===== src/rtl/midi_uart_rx.sv =====
// Purpose: MIDI 8N1 serial receiver; it turns the 31250-baud line into bytes and tags each one status or data.
// Latency: din_rdy pulses one cycle after the mid-stop-bit sample (about 9.5 bit times after the start edge, plus 3 synchroniser cycles).
// Backpressure: none. The consumer must take each din_rdy pulse; dout/status/data hold until the next good byte.
module midi_uart_rx #(
    parameter int CLKS_PER_BIT = 1600,
    parameter int CNT_W        = $clog2(CLKS_PER_BIT)
) (
    input  logic       clk,
    input  logic       rst_n,
    input  logic       rx_in,
    output logic [7:0] dout,
    output logic       din_rdy,
    output logic       status,
    output logic       data,
    output logic       frame_err,
    output logic       busy
);

    localparam logic [2:0] S_IDLE  = 3'd0;
    localparam logic [2:0] S_START = 3'd1;
    localparam logic [2:0] S_DATA  = 3'd2;
    localparam logic [2:0] S_STOP  = 3'd3;
    localparam logic [2:0] S_BREAK = 3'd4;

    // Half a bit lands the start sample mid-bit. Every later sample is one full bit after it, so all samples sit mid-bit.
    localparam logic [CNT_W-1:0] HALF_M1 = CNT_W'(CLKS_PER_BIT / 2 - 1);
    localparam logic [CNT_W-1:0] FULL_M1 = CNT_W'(CLKS_PER_BIT - 1);

    logic [2:0]       state;
    logic [CNT_W-1:0] cnt;
    logic [2:0]       bit_idx;
    logic [7:0]       shift;
    logic             rx_meta;
    logic             rx_s;

    // Two-flop synchroniser. Both flops reset to the idle-high line level so that reset cannot look like a start bit.
    always_ff @(posedge clk or negedge rst_n) begin
        if (!rst_n) begin
            rx_meta <= 1'b1;
            rx_s    <= 1'b1;
        end else begin
            rx_meta <= rx_in;
            rx_s    <= rx_meta;
        end
    end

    // Frame FSM, bit timer, shift register and output registers.
    // cnt restarts on every state change and on every bit sample.
    always_ff @(posedge clk or negedge rst_n) begin
        if (!rst_n) begin
            state     <= S_IDLE;
            cnt       <= '0;
            bit_idx   <= '0;
            shift     <= '0;
            dout      <= '0;
            din_rdy   <= 1'b0;
            status    <= 1'b0;
            data      <= 1'b0;
            frame_err <= 1'b0;
        end else begin
            din_rdy   <= 1'b0;
            frame_err <= 1'b0;
            case (state)
                S_IDLE: begin
                    if (!rx_s) begin
                        state <= S_START;
                        cnt   <= '0;
                    end else begin
                        cnt <= cnt + 1'b1;
                    end
                end
                S_START: begin
                    if (cnt == HALF_M1) begin
                        cnt <= '0;
                        if (!rx_s) begin
                            state   <= S_DATA;
                            bit_idx <= '0;
                        end else begin
                            // The line went high again before mid-bit. Treat it as a glitch and drop it.
                            state <= S_IDLE;
                        end
                    end else begin
                        cnt <= cnt + 1'b1;
                    end
                end
                S_DATA: begin
                    if (cnt == FULL_M1) begin
                        cnt     <= '0;
                        shift   <= {rx_s, shift[7:1]};
                        bit_idx <= bit_idx + 3'd1;
                        if (bit_idx == 3'd7) begin
                            state <= S_STOP;
                        end
                    end else begin
                        cnt <= cnt + 1'b1;
                    end
                end
                S_STOP: begin
                    if (cnt == FULL_M1) begin
                        cnt <= '0;
                        if (rx_s) begin
                            dout    <= shift;
                            status  <= shift[7];
                            data    <= ~shift[7];
                            din_rdy <= 1'b1;
                            state   <= S_IDLE;
                        end else begin
                            frame_err <= 1'b1;
                            state     <= S_BREAK;
                        end
                    end else begin
                        cnt <= cnt + 1'b1;
                    end
                end
                S_BREAK: begin
                    // Hold here until the line returns high, so that a held-low line cannot frame bogus bytes.
                    if (rx_s) begin
                        state <= S_IDLE;
                        cnt   <= '0;
                    end else begin
                        cnt <= cnt + 1'b1;
                    end
                end
                default: begin
                    state <= S_IDLE;
                    cnt   <= '0;
                end
            endcase
        end
    end

    assign busy = (state != S_IDLE);

endmodule


===== config.mk =====
export PLATFORM = asap7
export DESIGN_NAME = midi_uart_rx
export DESIGN_NICKNAME = d
export VERILOG_FILES = /design/src/rtl/midi_uart_rx.sv
export SDC_FILE = /design/constraint.sdc
export NUM_CORES = 1
export LEC_CHECK = 0
export ABC_AREA = 1
export BUFFER_PORTS_ARGS = -buffer_cell BUFx2_ASAP7_75t_R
export CAP_MARGIN = 20
export CORE_ASPECT_RATIO = 0.6
export CORE_MARGIN = 1
export CORE_UTILIZATION = 39
export CORNER = TC
export DETAILED_ROUTE_END_ITERATION = 10
export GPL_ROUTABILITY_DRIVEN = 0
export PLACE_DENSITY = 0.56
export SYNTH_ARGS = -nofsm -noshare
export SYNTH_HDL_FRONTEND = slang
export SYNTH_SLANG_ARGS = --single-unit

===== constraint.sdc =====
# times in ps, capacitances in fF
create_clock -name clk -period 330 [get_ports clk]
set_input_delay 49.5 -clock clk [delete_from_list [all_inputs] [get_ports clk]]
set_output_delay 49.5 -clock clk [all_outputs]
set_load 2 [all_outputs]

Word level (Yosys, flattened, before mapping). Index checks and enable logic that the tools add are counted.

Register bits: 39. Bits of input ports: 3. Output and inout port bits: 13.

$add $sub $neg: 2. Eq/ne operators: 14. Muxes and demuxes: 24. Bitwise operators: 1. Reduce and logical (&&, ||, !) cells: 8.

Operators with widths (number): 2-to-1 mux 11 bit (4); one-hot mux 11 bit (4 select lines) (1); 2-to-1 mux 3 bit (10); one-hot mux 3 bit (5 select lines) (1); inequality test 2 bit, second input constant (7); adder 11 x 1 -> 11 bit, second input constant (1); == test 11 x 10 -> 1 bit, second input constant (1); == test 11 bit, second input constant (1); == test 3 x 2 -> 1 bit, second input constant (2); == test 3 bit, second input constant (2); 2-to-1 mux 1 bit (6); one-hot mux 3 bit (2 select lines) (1); AND reduction 6 bit (1); AND reduction 4 bit (1); adder 3 x 1 -> 3 bit, second input constant (1); == test 3 x 1 -> 1 bit, second input constant (1); zero test 3 bit (1); AND reduction 3 bit (1); nonzero test 3 bit (1); 2-to-1 mux 2 bit (1); AND reduction 2 bit (1); nonzero test 2 bit (1); OR reduction 2 bit (1); inverter 1 bit (1).

Logic depth before layout (Yosys ltp). Gate-level depths: netlist (run 1).

Depth after elaboration: 4. Gate-level depth with buffers: 8.

Worst setup path after synthesis (run 1). OpenSTA, ideal clock, no wires.

Path type: reg2reg. Start: register cnt[0]. End: register data. Arrival time: 247.8 ps. Data required time: 311.2 ps. Setup slack: 63.4 ps. Cell stages (with the launch flop): 7. Buffers on the path: 1. Clock period less this slack: 266.6 ps. Cell sequence: DFFASRHQNx1 -> NOR2x2 -> NAND3x2 -> NOR2x2 -> NAND2x2 -> BUFx6f -> AO21x2.

Cells in the longest elaborated chain, start to end: 2.

Ends and longest elaborated chain: start: declaration (RTL line 30) `logic [CNT_W-1:0] cnt;`; start signal: assignment (RTL line 69) `cnt <= cnt + 1'b1;`; start signal: assignment (RTL line 83) `cnt <= cnt + 1'b1;`; start signal: assignment (RTL line 95) `cnt <= cnt + 1'b1;`; == test 11 bit (RTL line 99) `if (cnt == FULL_M1) begin`; AND reduction 3 bit (no source line); end signal: assignment (RTL line 104) `data <= ~shift[7];`; end: declaration (RTL line 14) `output logic data,`.

No other way between the ends. A chain may end at the register's enable or synchronous reset.

Worst setup path after layout (run 1).
Start: register cnt[0]. End: register dout[7].

Cells in the longest elaborated chain, start to end: 2.

Ends and longest elaborated chain: == test 11 bit (RTL line 99); AND reduction 3 bit (no source line); end signal: assignment (RTL line 102) `dout <= shift;`; end: declaration (RTL line 11) `output logic [7:0] dout,`.

No other way between the ends.

==> impl_results.md, run 1 <==
- Fillers: 407
- Mapped Area: between 20 and 30 sq um
- Top Ports: 16
- Row Count: 24
- Global-route wire length before repair: between 700 and 800 microns
- Crit share post-route: around nine tenths
- Maximum fanout along the worst path: 18
- # port buffers: 15
- Top FF cell, synth: DFFASRHQNx1
- Ys Warns: 1
- Antenna Cells: 0
- WP depth: 6
- Hpwl dp: between 300 and 400 microns
- PostCTS Resize Cnt: 0
- Die ar.: around 120 sq um
- Worst-Skew Late Latency: 55 ps
- Register area: about 14 sq um
- CTS max path bufs: 2
- Delay-heaviest family, CP: simple AND/OR/NAND/NOR gates
- Sequential area share after synthesis: between 40% and 50%
- Setup crit start kind: flop
- Root buf cell: BUFx4
- P_leak: roughly 26 nW
- Max Freq: approximately 3400 MHz
- Pin count of the biggest net entering global routing: 22
- Flop-to-flop setup slack: 33 ps
- 1st-pass router iterations: 2
- FFs w/ async S/R, synth: 100%
- Max_slew headroom: around three fifths
- DRT antenna net count: 0
- Most frequent cells in the layout: DFFASRHQNx1 (38), TIEHIx1 (38), NOR2x1 (35)
- #FFs+latches synth: 38
- Type of the worst setup path: reg -> reg
- Comb pwr share: about 5.2%
- Worst Skew: approximately 3.8 ps
- Slowest stage cell, crit path: DFFASRHQNx1
- Synth-to-layout area growth: 16.4%
- Worst endpoint data arrival time: approximately 330 ps
- Die width: roughly 13 microns
- Clock transition at the registers of the reported paths: roughly 21 ps
- DIE HEIGHT: 8.78 microns
- Seq pwr share: approximately 48%
- Clock network fraction of total power: approximately 47%
- WL/cell: ~1.4 microns
- Hold WC Path Type: in -> async
- MaxCap Viol Count: 0
- Mean post-synth cell area: roughly 0.15 sq um
- Hold Worst Slack: roughly 4.3 ps
- PwrDens: between 4000 and 5000 nW/um^2
- Clock sink count: 38
- NetSw: about 0.047 mW
- Register-to-Register Path Depth: 6
- Setup crit end kind: flop
- Core ar.: a little over 70 sq um
- Iter 0 DRT Violations: 35
- Gate Count Post-Synth: 201
- Multi-input logic area: 13.9 sq um
- Slew of the pin with the lowest slew margin: 127 ps
- Final Hold Viols: 0
- Total internal power: 0.118 mW
- H-tree depth: 2
- Outcome: finished, final reports clean
- Final global-route overflow total: 0
- CTS tree: built
- CP Buf/Inv Count: 0
- Tmin final: about 300 ps
- Unrepaired setup endpoints after global routing: no
- DR vias: 1754
- R2r startpoint: cnt[0]
- Total wire length: 448 microns
- Initial Utilization: between 40% and 50%
- Final Max Slew Viols: 0
- Residual DRC: 0
- GRT Total Usage: between 5 and 6%
- Cell Chain, Critical Path: NOR2x2 > NAND3x2 > NOR2x2 > NAND2x2 > NOR2x1 > AOI21x1
- Synth cell types: 24
- Critical Path RT: approximately 370 ps
- R2R Path End: dout[7]
- Slowest stage delay, CP: 77 ps
- Setup TNS: 0 ps
- Nets@finish: roughly 270
- Vias in the first global route: 1569
- Final setup vio count: 0
- Fraction of layout cells with a size suffix above 1: a little under a quarter
- Via-to-Cell Ratio: 5.68
- Cell repeated most along the worst path: NOR2x2
- Total CTS buffers: 5
- Switching part of the total: between 20 and 30%
- Max VDD drop: roughly 0.0031 V
cells in the mapped netlist, types with 4 or more instances:
cell type	count	share of area (%)
AND2x2	5	1.5
AO21x1	10	2.9
AO21x2	8	2.7
AOI21x1	7	2.7
DFFASRHQNx1	38	48
INVx1	27	4.0
NAND2x1	20	5.9
NOR2x1	35	10
NOR2x2	4	2.0
OAI21x1	17	6.6
XNOR2x2	4	2.1
XOR2x2	5	2.7
area by class of cell:
type / instances / area share, %
sequential: 38 / 41.4
multi-input combinational: 131 / 39.8
tie: 38 / 4.78
timing repair buffer: 21 / 4.61
tap: 48 / 4.02
inverter: 27 / 3.39
clock buffer: 6 / 1.97
sequential cells by signal (all words and copies together), names as in the netlist:
name,flops
rx_meta,1
frame_err,1
dout,8
cnt,11
bit_idx,3
din_rdy,1
rx_s,1
data,1
state,3
shift,8
how the worst max path moves through the flow:
stage                       from      end  slack [ps]
after global placement    cnt[0]  dout[7]          34
after CTS                 cnt[0]  dout[7]          32
after global routing      cnt[0]  dout[7]          19
final                     cnt[0]  dout[7]          33
after floorplan           cnt[0]     data          63
after detailed placement  cnt[0]  dout[7]          28
layer usage:
layer / up-vias / global-route usage [%] / routed length, microns
M1: 705 / - / -
M2: 989 / 14.4 / 235
M3: 49 / 8.21 / 180
M4: 11 / 2.24 / 26
M5: 0 / 0.982 / 6
M6: 0 / 0 / 0
M7: - / 0 / 0
power groups by stage:
stage	combinational [mW]	clock, mW	sequential [mW]
3_5_place_dp	0.00834	0	0.0812
4_1_cts	0.00854	0.0800	0.0787
2_1_floorplan	0.00404	0	0.0813
3_3_place_gp	0.00835	0	0.0812
6_report	0.00857	0.0778	0.0787
5_1_grt	0.00939	0.0826	0.0787
stage by stage:
stage | cells | util [%] | total power [mW] | cell area [sq um] | setup WS, ps
finish | 309 | 47.8 | 0.165 | 34.8 | 32.7
global route | 309 | 47.8 | 0.171 | 34.8 | 19.3
CTS | 309 | 47.8 | 0.167 | 34.8 | 31.8
detailed placement | 302 | 46.8 | 0.0896 | 34.0 | 27.9
global placement | 302 | 46.8 | 0.0896 | 34.0 | 34.2
floorplan | 238 | - | 0.0854 | 31.5 | 63.4
timing repair:
item | in CTS | in global routing
setup buffers | 0 | 0
endpoints found under the hold margin | 1 | 0
hold buffers | 1 | 0
cells by family (layout without fill, tap and decap cells):
family	count (synthesis)	count (layout)	share of synthesized area (%)
AOI/OAI and AO/OA	43	43	15.4
other	1	38	0.146
and+or+nand+nor	79	79	26.2
xor gates and xnor gates	9	9	4.83
DFF	38	38	48.2
buffers and inverters	31	54	5.27
worst reg2reg max path: stages, from the launching register on:
cell and delay, ps:
DFFASRHQNx1 77, NOR2x2 32, NAND3x2 34, NOR2x2 35, NAND2x2 52, NOR2x1 33
AOI21x1 18
Power figures use the tool's default switching activity.
==> run 2, diff against run 1 <==
--- a/config.mk
+++ b/config.mk
@@ -5,13 +5,14 @@
 export SDC_FILE = /design/constraint.sdc
 export NUM_CORES = 1
 export LEC_CHECK = 0
-export ABC_AREA = 1
+export ABC_AREA = 0
 export BUFFER_PORTS_ARGS = -buffer_cell BUFx2_ASAP7_75t_R
 export CAP_MARGIN = 20
 export CORE_ASPECT_RATIO = 0.6
 export CORE_MARGIN = 1
 export CORE_UTILIZATION = 39
 export CORNER = TC
+export CTS_CLUSTER_DIAMETER = 50
 export DETAILED_ROUTE_END_ITERATION = 10
 export GPL_ROUTABILITY_DRIVEN = 0
 export PLACE_DENSITY = 0.56
==> impl_results.md, run 2 <==
- Outcome: finished, final reports clean
- Vias in the first global route: 1510
- Synth area leaders: DFFASRHQNx1 (53%), AND3x1 (6.5%), NAND2x1 (5.2%)
- Worst-Skew Late Latency: between 50 and 60 ps
- CTS max path bufs: 2
- Most frequent cells after synthesis: DFFASRHQNx1 (38), INVx1 (25), AND3x1 (20)
- Final Hold Viols: 0
- CTS tree: built
- DIE HEIGHT: 8.44 microns
- Most frequent cells in the layout: DFFASRHQNx1 (38), TIEHIx1 (38), INVx1 (25)
- Synth cell types: 29
- Residual DRC: 0
- Crit share post-route: between 90 and 100%
- #FFs+latches synth: 38
- Die width: 12.7 microns
- Via-to-Cell Ratio: about 6
- Flop-to-flop setup slack: around 5.7 ps
- Max Freq: 3080 MHz
- Top FF cell, synth: DFFASRHQNx1
- Core ar.: about 66 sq um
- Ys Warns: 1
- Utilization after layout: 48.8%
- Die ar.: 107 sq um
- Clock transition at the registers of the reported paths: ~23 ps
- Hold WC Path Type: in -> reg
- MaxCap Viol Count: 0
- Sequential area share after synthesis: between 50% and 60%
- Worst endpoint data arrival time: approximately 360 ps
- Critical Path RT: about 370 ps
- Setup TNS: 0 ps
- M4 routed WL: roughly 45 microns
- Gate Count Post-Synth: roughly 180
- Final global-route overflow total: 0
- P_leak: 26.5 nW
- Row Count: 23
- Fraction of layout cells with a size suffix above 1: between 30 and 40%
- Antenna Cells: 0
- Final setup vio count: 0
- 1st-pass router iterations: 3
- Synth-to-layout area growth: 20.2%
- Max VDD drop: 0.00345 V
- Top-count cell post-synth: DFFASRHQNx1
- Worst Skew: ~3.4 ps
- Setup crit end kind: flop
- DRT M2 WL: ~230 microns
- Pin count of the biggest net entering global routing: 39
- Maximum fanout along the worst path: 16
- DRT antenna net count: 0
- Max_slew headroom: a little under half
- PwrDens: 5680 nW/um^2
- GRT Total Usage: approximately 5.4%
- Hpwl dp: around 330 microns
- FFs w/ async S/R, synth: 100%
- Top Ports: 16
- Initial Utilization: between 40% and 50%
- Global-route wire length before repair: roughly 740 microns
- DR WL M3: 163 microns
- Unrepaired setup endpoints after global routing: no
- Clock sink count: 38
- Total wire length: approximately 440 microns
- Setup crit start kind: flop
- Nets@finish: approximately 250
- Mean post-synth cell area: 0.153 sq um
- Mapped Area: 27.0 sq um
- Largest area contributor in the netlist: DFFASRHQNx1
- Max reg flops: 11
- WL/cell: 1.53 microns
- Iter 0 DRT Violations: 27
- Total CTS buffers: 5
- Root buf cell: BUFx4
- Type of the worst setup path: reg -> reg
- # Post-CTS Setup Buffers: 0
- # port buffers: 15
- Fillers: roughly 350
- H-tree depth: 2
- Biggest regs: cnt x11, dout x8, shift x8
- Reg with most FFs: cnt
- Tmin final: 324 ps
- DR vias: approximately 1700
- Top-area cell type share of the netlist area: a little over half
- Slew of the pin with the lowest slew margin: 169 ps
- Final Max Slew Viols: 0
[run 2: cell count changes after synthesis, moves of 4 or more]
cell	change
AO21x1	-6
AO21x2	-7
NAND2x1	-4
OA21x2	+10
OR2x2	+4
AND2x2	+4
AND3x1	+17
NOR2x1	-35
OAI21x1	-13
[run 2: kinds of logic (layout without fill, tap and decap cells)]
group / Yosys count / count (layout) / share of synthesized area, %
DFF: 38 / 38 / 53.4
and+or+nand+nor: 67 / 67 / 23.0
AOI/OAI and AO/OA: 32 / 32 / 12.8
xor gates and xnor gates: 6 / 6 / 3.57
buffers and inverters: 32 / 62 / 7.03
other: 1 / 38 / 0.162
[run 2: stage by stage]
| step | worst slack [ps] | instance area, sq um | std cells | hold WS [ps] | total power, mW |
|---|---|---|---|---|---|
| after floorplan | 8.96 | 28.6 | 213 | 22.8 | 0.0853 |
| after global placement | 15.6 | 31.4 | 280 | 47.1 | 0.0884 |
| after detailed placement | 10.5 | 31.4 | 280 | 47.2 | 0.0884 |
| after CTS | 6.99 | 32.4 | 289 | 8.18 | 0.185 |
| after global routing | 0.851 | 32.4 | 289 | 7.19 | 0.190 |
| final | 5.75 | 32.4 | 289 | 9.28 | 0.184 |
[run 2: path summary, 6_finish.rpt]
check,endpoint,depth (start not counted),start
min in group asynchronous,shift[4],1,rst_n
min reg2reg,rx_s,1,rx_meta
min,rx_meta,2,rx_in
max in group asynchronous,rx_s,1,rst_n
max reg2reg,data,7,cnt[3]
max,data,7,cnt[3]
[run 2: area by class of cell]
| class | count | area (sq um) | share of cell area [%] |
|---|---|---|---|
| Clock buffer | 7 | 0.889 | 2.74 |
| Clock inverter | 1 | 0.0875 | 0.270 |
| Inverter | 26 | 1.20 | 3.69 |
| Multi-Input combinational cell | 105 | 10.6 | 32.7 |
| Sequential cell | 38 | 14.4 | 44.4 |
| Tap cell | 46 | 1.34 | 4.14 |
| Tie cell | 38 | 1.66 | 5.13 |
| Timing Repair Buffer | 28 | 2.22 | 6.84 |
[run 2: critical path: stages, from the launching register on]
cell	delay [ps]
DFFASRHQNx1	68
OR5x1	66
NOR2x2	20
NAND2x2	12
OR5x2	69
INVx5	25
AND2x2	29
AO21x2	17
[run 2: timing repair]
action                                 CTS  global route
hold buffers                             1             0
resized for setup                        0             0
endpoints found under the hold margin    1             0
[run 2: metal layers]
| layer | up-vias | global-route usage, % | share of wire, % |
|---|---|---|---|
| M6 | 0 | 0 | 0 |
| M5 | 0 | 1.10 | 1.6 |
| M2 | 953 | 15.2 | 51 |
| M4 | 11 | 2.28 | 10 |
| M1 | 674 | - | - |
| M3 | 96 | 8.02 | 37 |
| M7 | - | 0 | 0 |
[run 2: where the power goes]
part	switching, mW	internal (mW)	total [mW]
registers	0.000358	0.0784	0.0787
clock network	0.0463	0.0516	0.0979
logic	0.00616	0.00117	0.00735
==> run 3, diff against run 2 <==
--- a/config.mk
+++ b/config.mk
@@ -10,12 +10,12 @@
 export CAP_MARGIN = 20
 export CORE_ASPECT_RATIO = 0.6
 export CORE_MARGIN = 1
-export CORE_UTILIZATION = 39
+export CORE_UTILIZATION = 53
 export CORNER = TC
 export CTS_CLUSTER_DIAMETER = 50
 export DETAILED_ROUTE_END_ITERATION = 10
 export GPL_ROUTABILITY_DRIVEN = 0
-export PLACE_DENSITY = 0.56
+export PLACE_DENSITY = 0.74
 export SYNTH_ARGS = -nofsm -noshare
 export SYNTH_HDL_FRONTEND = slang
 export SYNTH_SLANG_ARGS = --single-unit
==> constraint.sdc (replaced) <==
# times in ps, capacitances in fF
create_clock -name clk -period 270 [get_ports clk]
set_input_delay 40.5 -clock clk [delete_from_list [all_inputs] [get_ports clk]]
set_output_delay 40.5 -clock clk [all_outputs]
set_load 2 [all_outputs]
==> impl_results.md, run 3 (synthesis gave the netlist of run 2 again) <==
- DRT antenna net count: 0
- MaxCap Viol Count: 0
- WL/cell: 1.54 microns
- Global-route wire length before repair: 772 microns
- Worst-Skew Late Latency: around 50 ps
- Crit share post-route: 108%
- Die width: between 10 and 15 microns
- Vias in the first global route: roughly 1600
- Critical Path RT: 305 ps
- DR vias: about 1900
- H-tree depth: 2
- Fraction of layout cells with a size suffix above 1: between 30% and 40%
- Worst path setup slack after routing: -22.0 ps
- Type of the worst setup path: reg -> reg
- Reg with most FFs: cnt
- 1st-pass router iterations: 2
- Clock sink count: 38
- Setup crit start kind: flop
- Hpwl dp: 355 microns
- Unrepaired setup endpoints after global routing: yes
- Total CTS buffers: 5
- Cell Chain, Critical Path: OR5x1 > NOR2x2 > NAND2x2 > OR5x2 > INVx5 > BUFx6f > OA21x2
- Antenna Cells: 0
- Slowest stage delay, CP: roughly 65 ps
- Biggest regs: cnt x11, dout x8, shift x8
- CTS max path bufs: 2
- Initial Utilization: 54.4%
- Residual DRC: 0
- Fillers: about 270
- Pin count of the biggest net entering global routing: 31
- Iter 0 DRT Violations: 39
- Slew of the pin with the lowest slew margin: roughly 130 ps
- Most frequent cells in the layout: DFFASRHQNx1 (38), TIEHIx1 (38), BUFx3 (26)
- Utilization after layout: 69.3%
- DIE HEIGHT: around 7.5 microns
- Final global-route overflow total: 0
- Slowest stage cell, crit path: OR5x1
- Tmin final: 292 ps
- Via-to-Cell Ratio: ~6.2
- Placed insts: 290
- Max_slew headroom: between 50% and 60%
- PwrDens: roughly 5400 nW/um^2
- Root buf cell: BUFx2
- # port buffers: 15
- Setup TNS: -361 ps
- Post-route cell area: around 34 sq um
- Final Hold Viols: 0
- Synth-to-layout area growth: 27.4%
- Max VDD drop: ~0.0025 V
- Outcome: finished, violations left
- Max Freq: approximately 3400 MHz
- Die ar.: between 80 and 90 sq um
- Cell Count, Final, Fillers Out: 304
- Core ar.: a little under 50 sq um
- Final Max Slew Viols: 0
- P_leak: 31.8 nW
- Nets@finish: ~270
- Maximum fanout along the worst path: 7
- Clock transition at the registers of the reported paths: ~30 ps
- Top Ports: 16
- Total wire length: 469 microns
- Power, Total: between 0.15 and 0.2 mW
- Worst Skew: slightly above 4 ps
- Max reg flops: 11
- Post-DP Area: between 30 and 40 sq um
- CTS tree: built
- Setup crit end kind: flop
- Row Count: 20
- GRT Total Usage: 7.17%
- Worst endpoint data arrival time: 327 ps
- Failing checks: setup timing
- Hold WC Path Type: in -> async
- Final setup vio count: 25
==> run 3: cell types whose count changed in the layout (fill, tap and decap cells not counted), sizes merged <==
cell  change
OR3       +1
BUF      +21
INV       -1
==> run 3: repair_timing <==
| item | in CTS | in global routing |
|---|---|---|
| gates cloned | 1 | 0 |
| pin swaps | 15 | 7 |
| hold buffers | 1 | 1 |
| setup buffers | 4 | 3 |
| resized for setup | 4 | 1 |
| endpoints found under the setup margin | 32 | 33 |
| hold endpoints to repair | 1 | 1 |
==> run 3: cell type report <==
cell class / count / area [sq um] / area share, %
inverter: 26 / 1.20 / 3.48
clock buffer: 6 / 0.539 / 1.57
multi-input combinational: 106 / 10.8 / 31.5
tap: 40 / 1.17 / 3.40
timing repair buffer: 50 / 4.53 / 13.2
tie: 38 / 1.66 / 4.84
sequential: 38 / 14.4 / 42.0
==> run 3: path summary, 6_finish.rpt <==
kind	depth (start not counted)	from	end	slack, ps
setup / recovery	7	cnt[4]	dout[6]	-22
hold / removal	1	rst_n	cnt[9]	5
setup reg to reg	7	cnt[4]	dout[6]	-22
hold reg to reg	1	rx_meta	rx_s	46
max in group asynchronous	2	rst_n	bit_idx[2]	179
min in group clk	3	rx_in	rx_meta	19
==> run 3: where the power goes <==
part / internal [mW] / switching [mW]
combinational: 0.00217 / 0.00796
sequential: 0.0955 / 0.000223
clock: 0.0314 / 0.0477
==> run 3: worst max-delay path: cells and delay by family (launching register included) <==
kind / cells / cell delay (ps)
and+or+nand+nor: 4 / 153
AOI/OAI and AO/OA: 1 / 22
DFF: 1 / 65
buffers and inverters: 2 / 33
==> run 3: routing by layer <==
metal  wire length (microns)  up-vias  GRT usage (%)
M5                         5        0           1.41
M3                       197      134           11.9
M2                       197     1012           19.6
M6                         0        0              0
M1                         -      720              -
M7                         0        -              0
M4                        68        9           2.85
==> run 3: through the flow <==
stage               setup slack (ps)  hold WS [ps]
finish                         -22.0          5.08
detailed placement             -27.5          46.0
global placement               -21.8          46.0
floorplan                      -42.0          13.8
global route                   -28.7          4.56
CTS                            -21.4          1.13
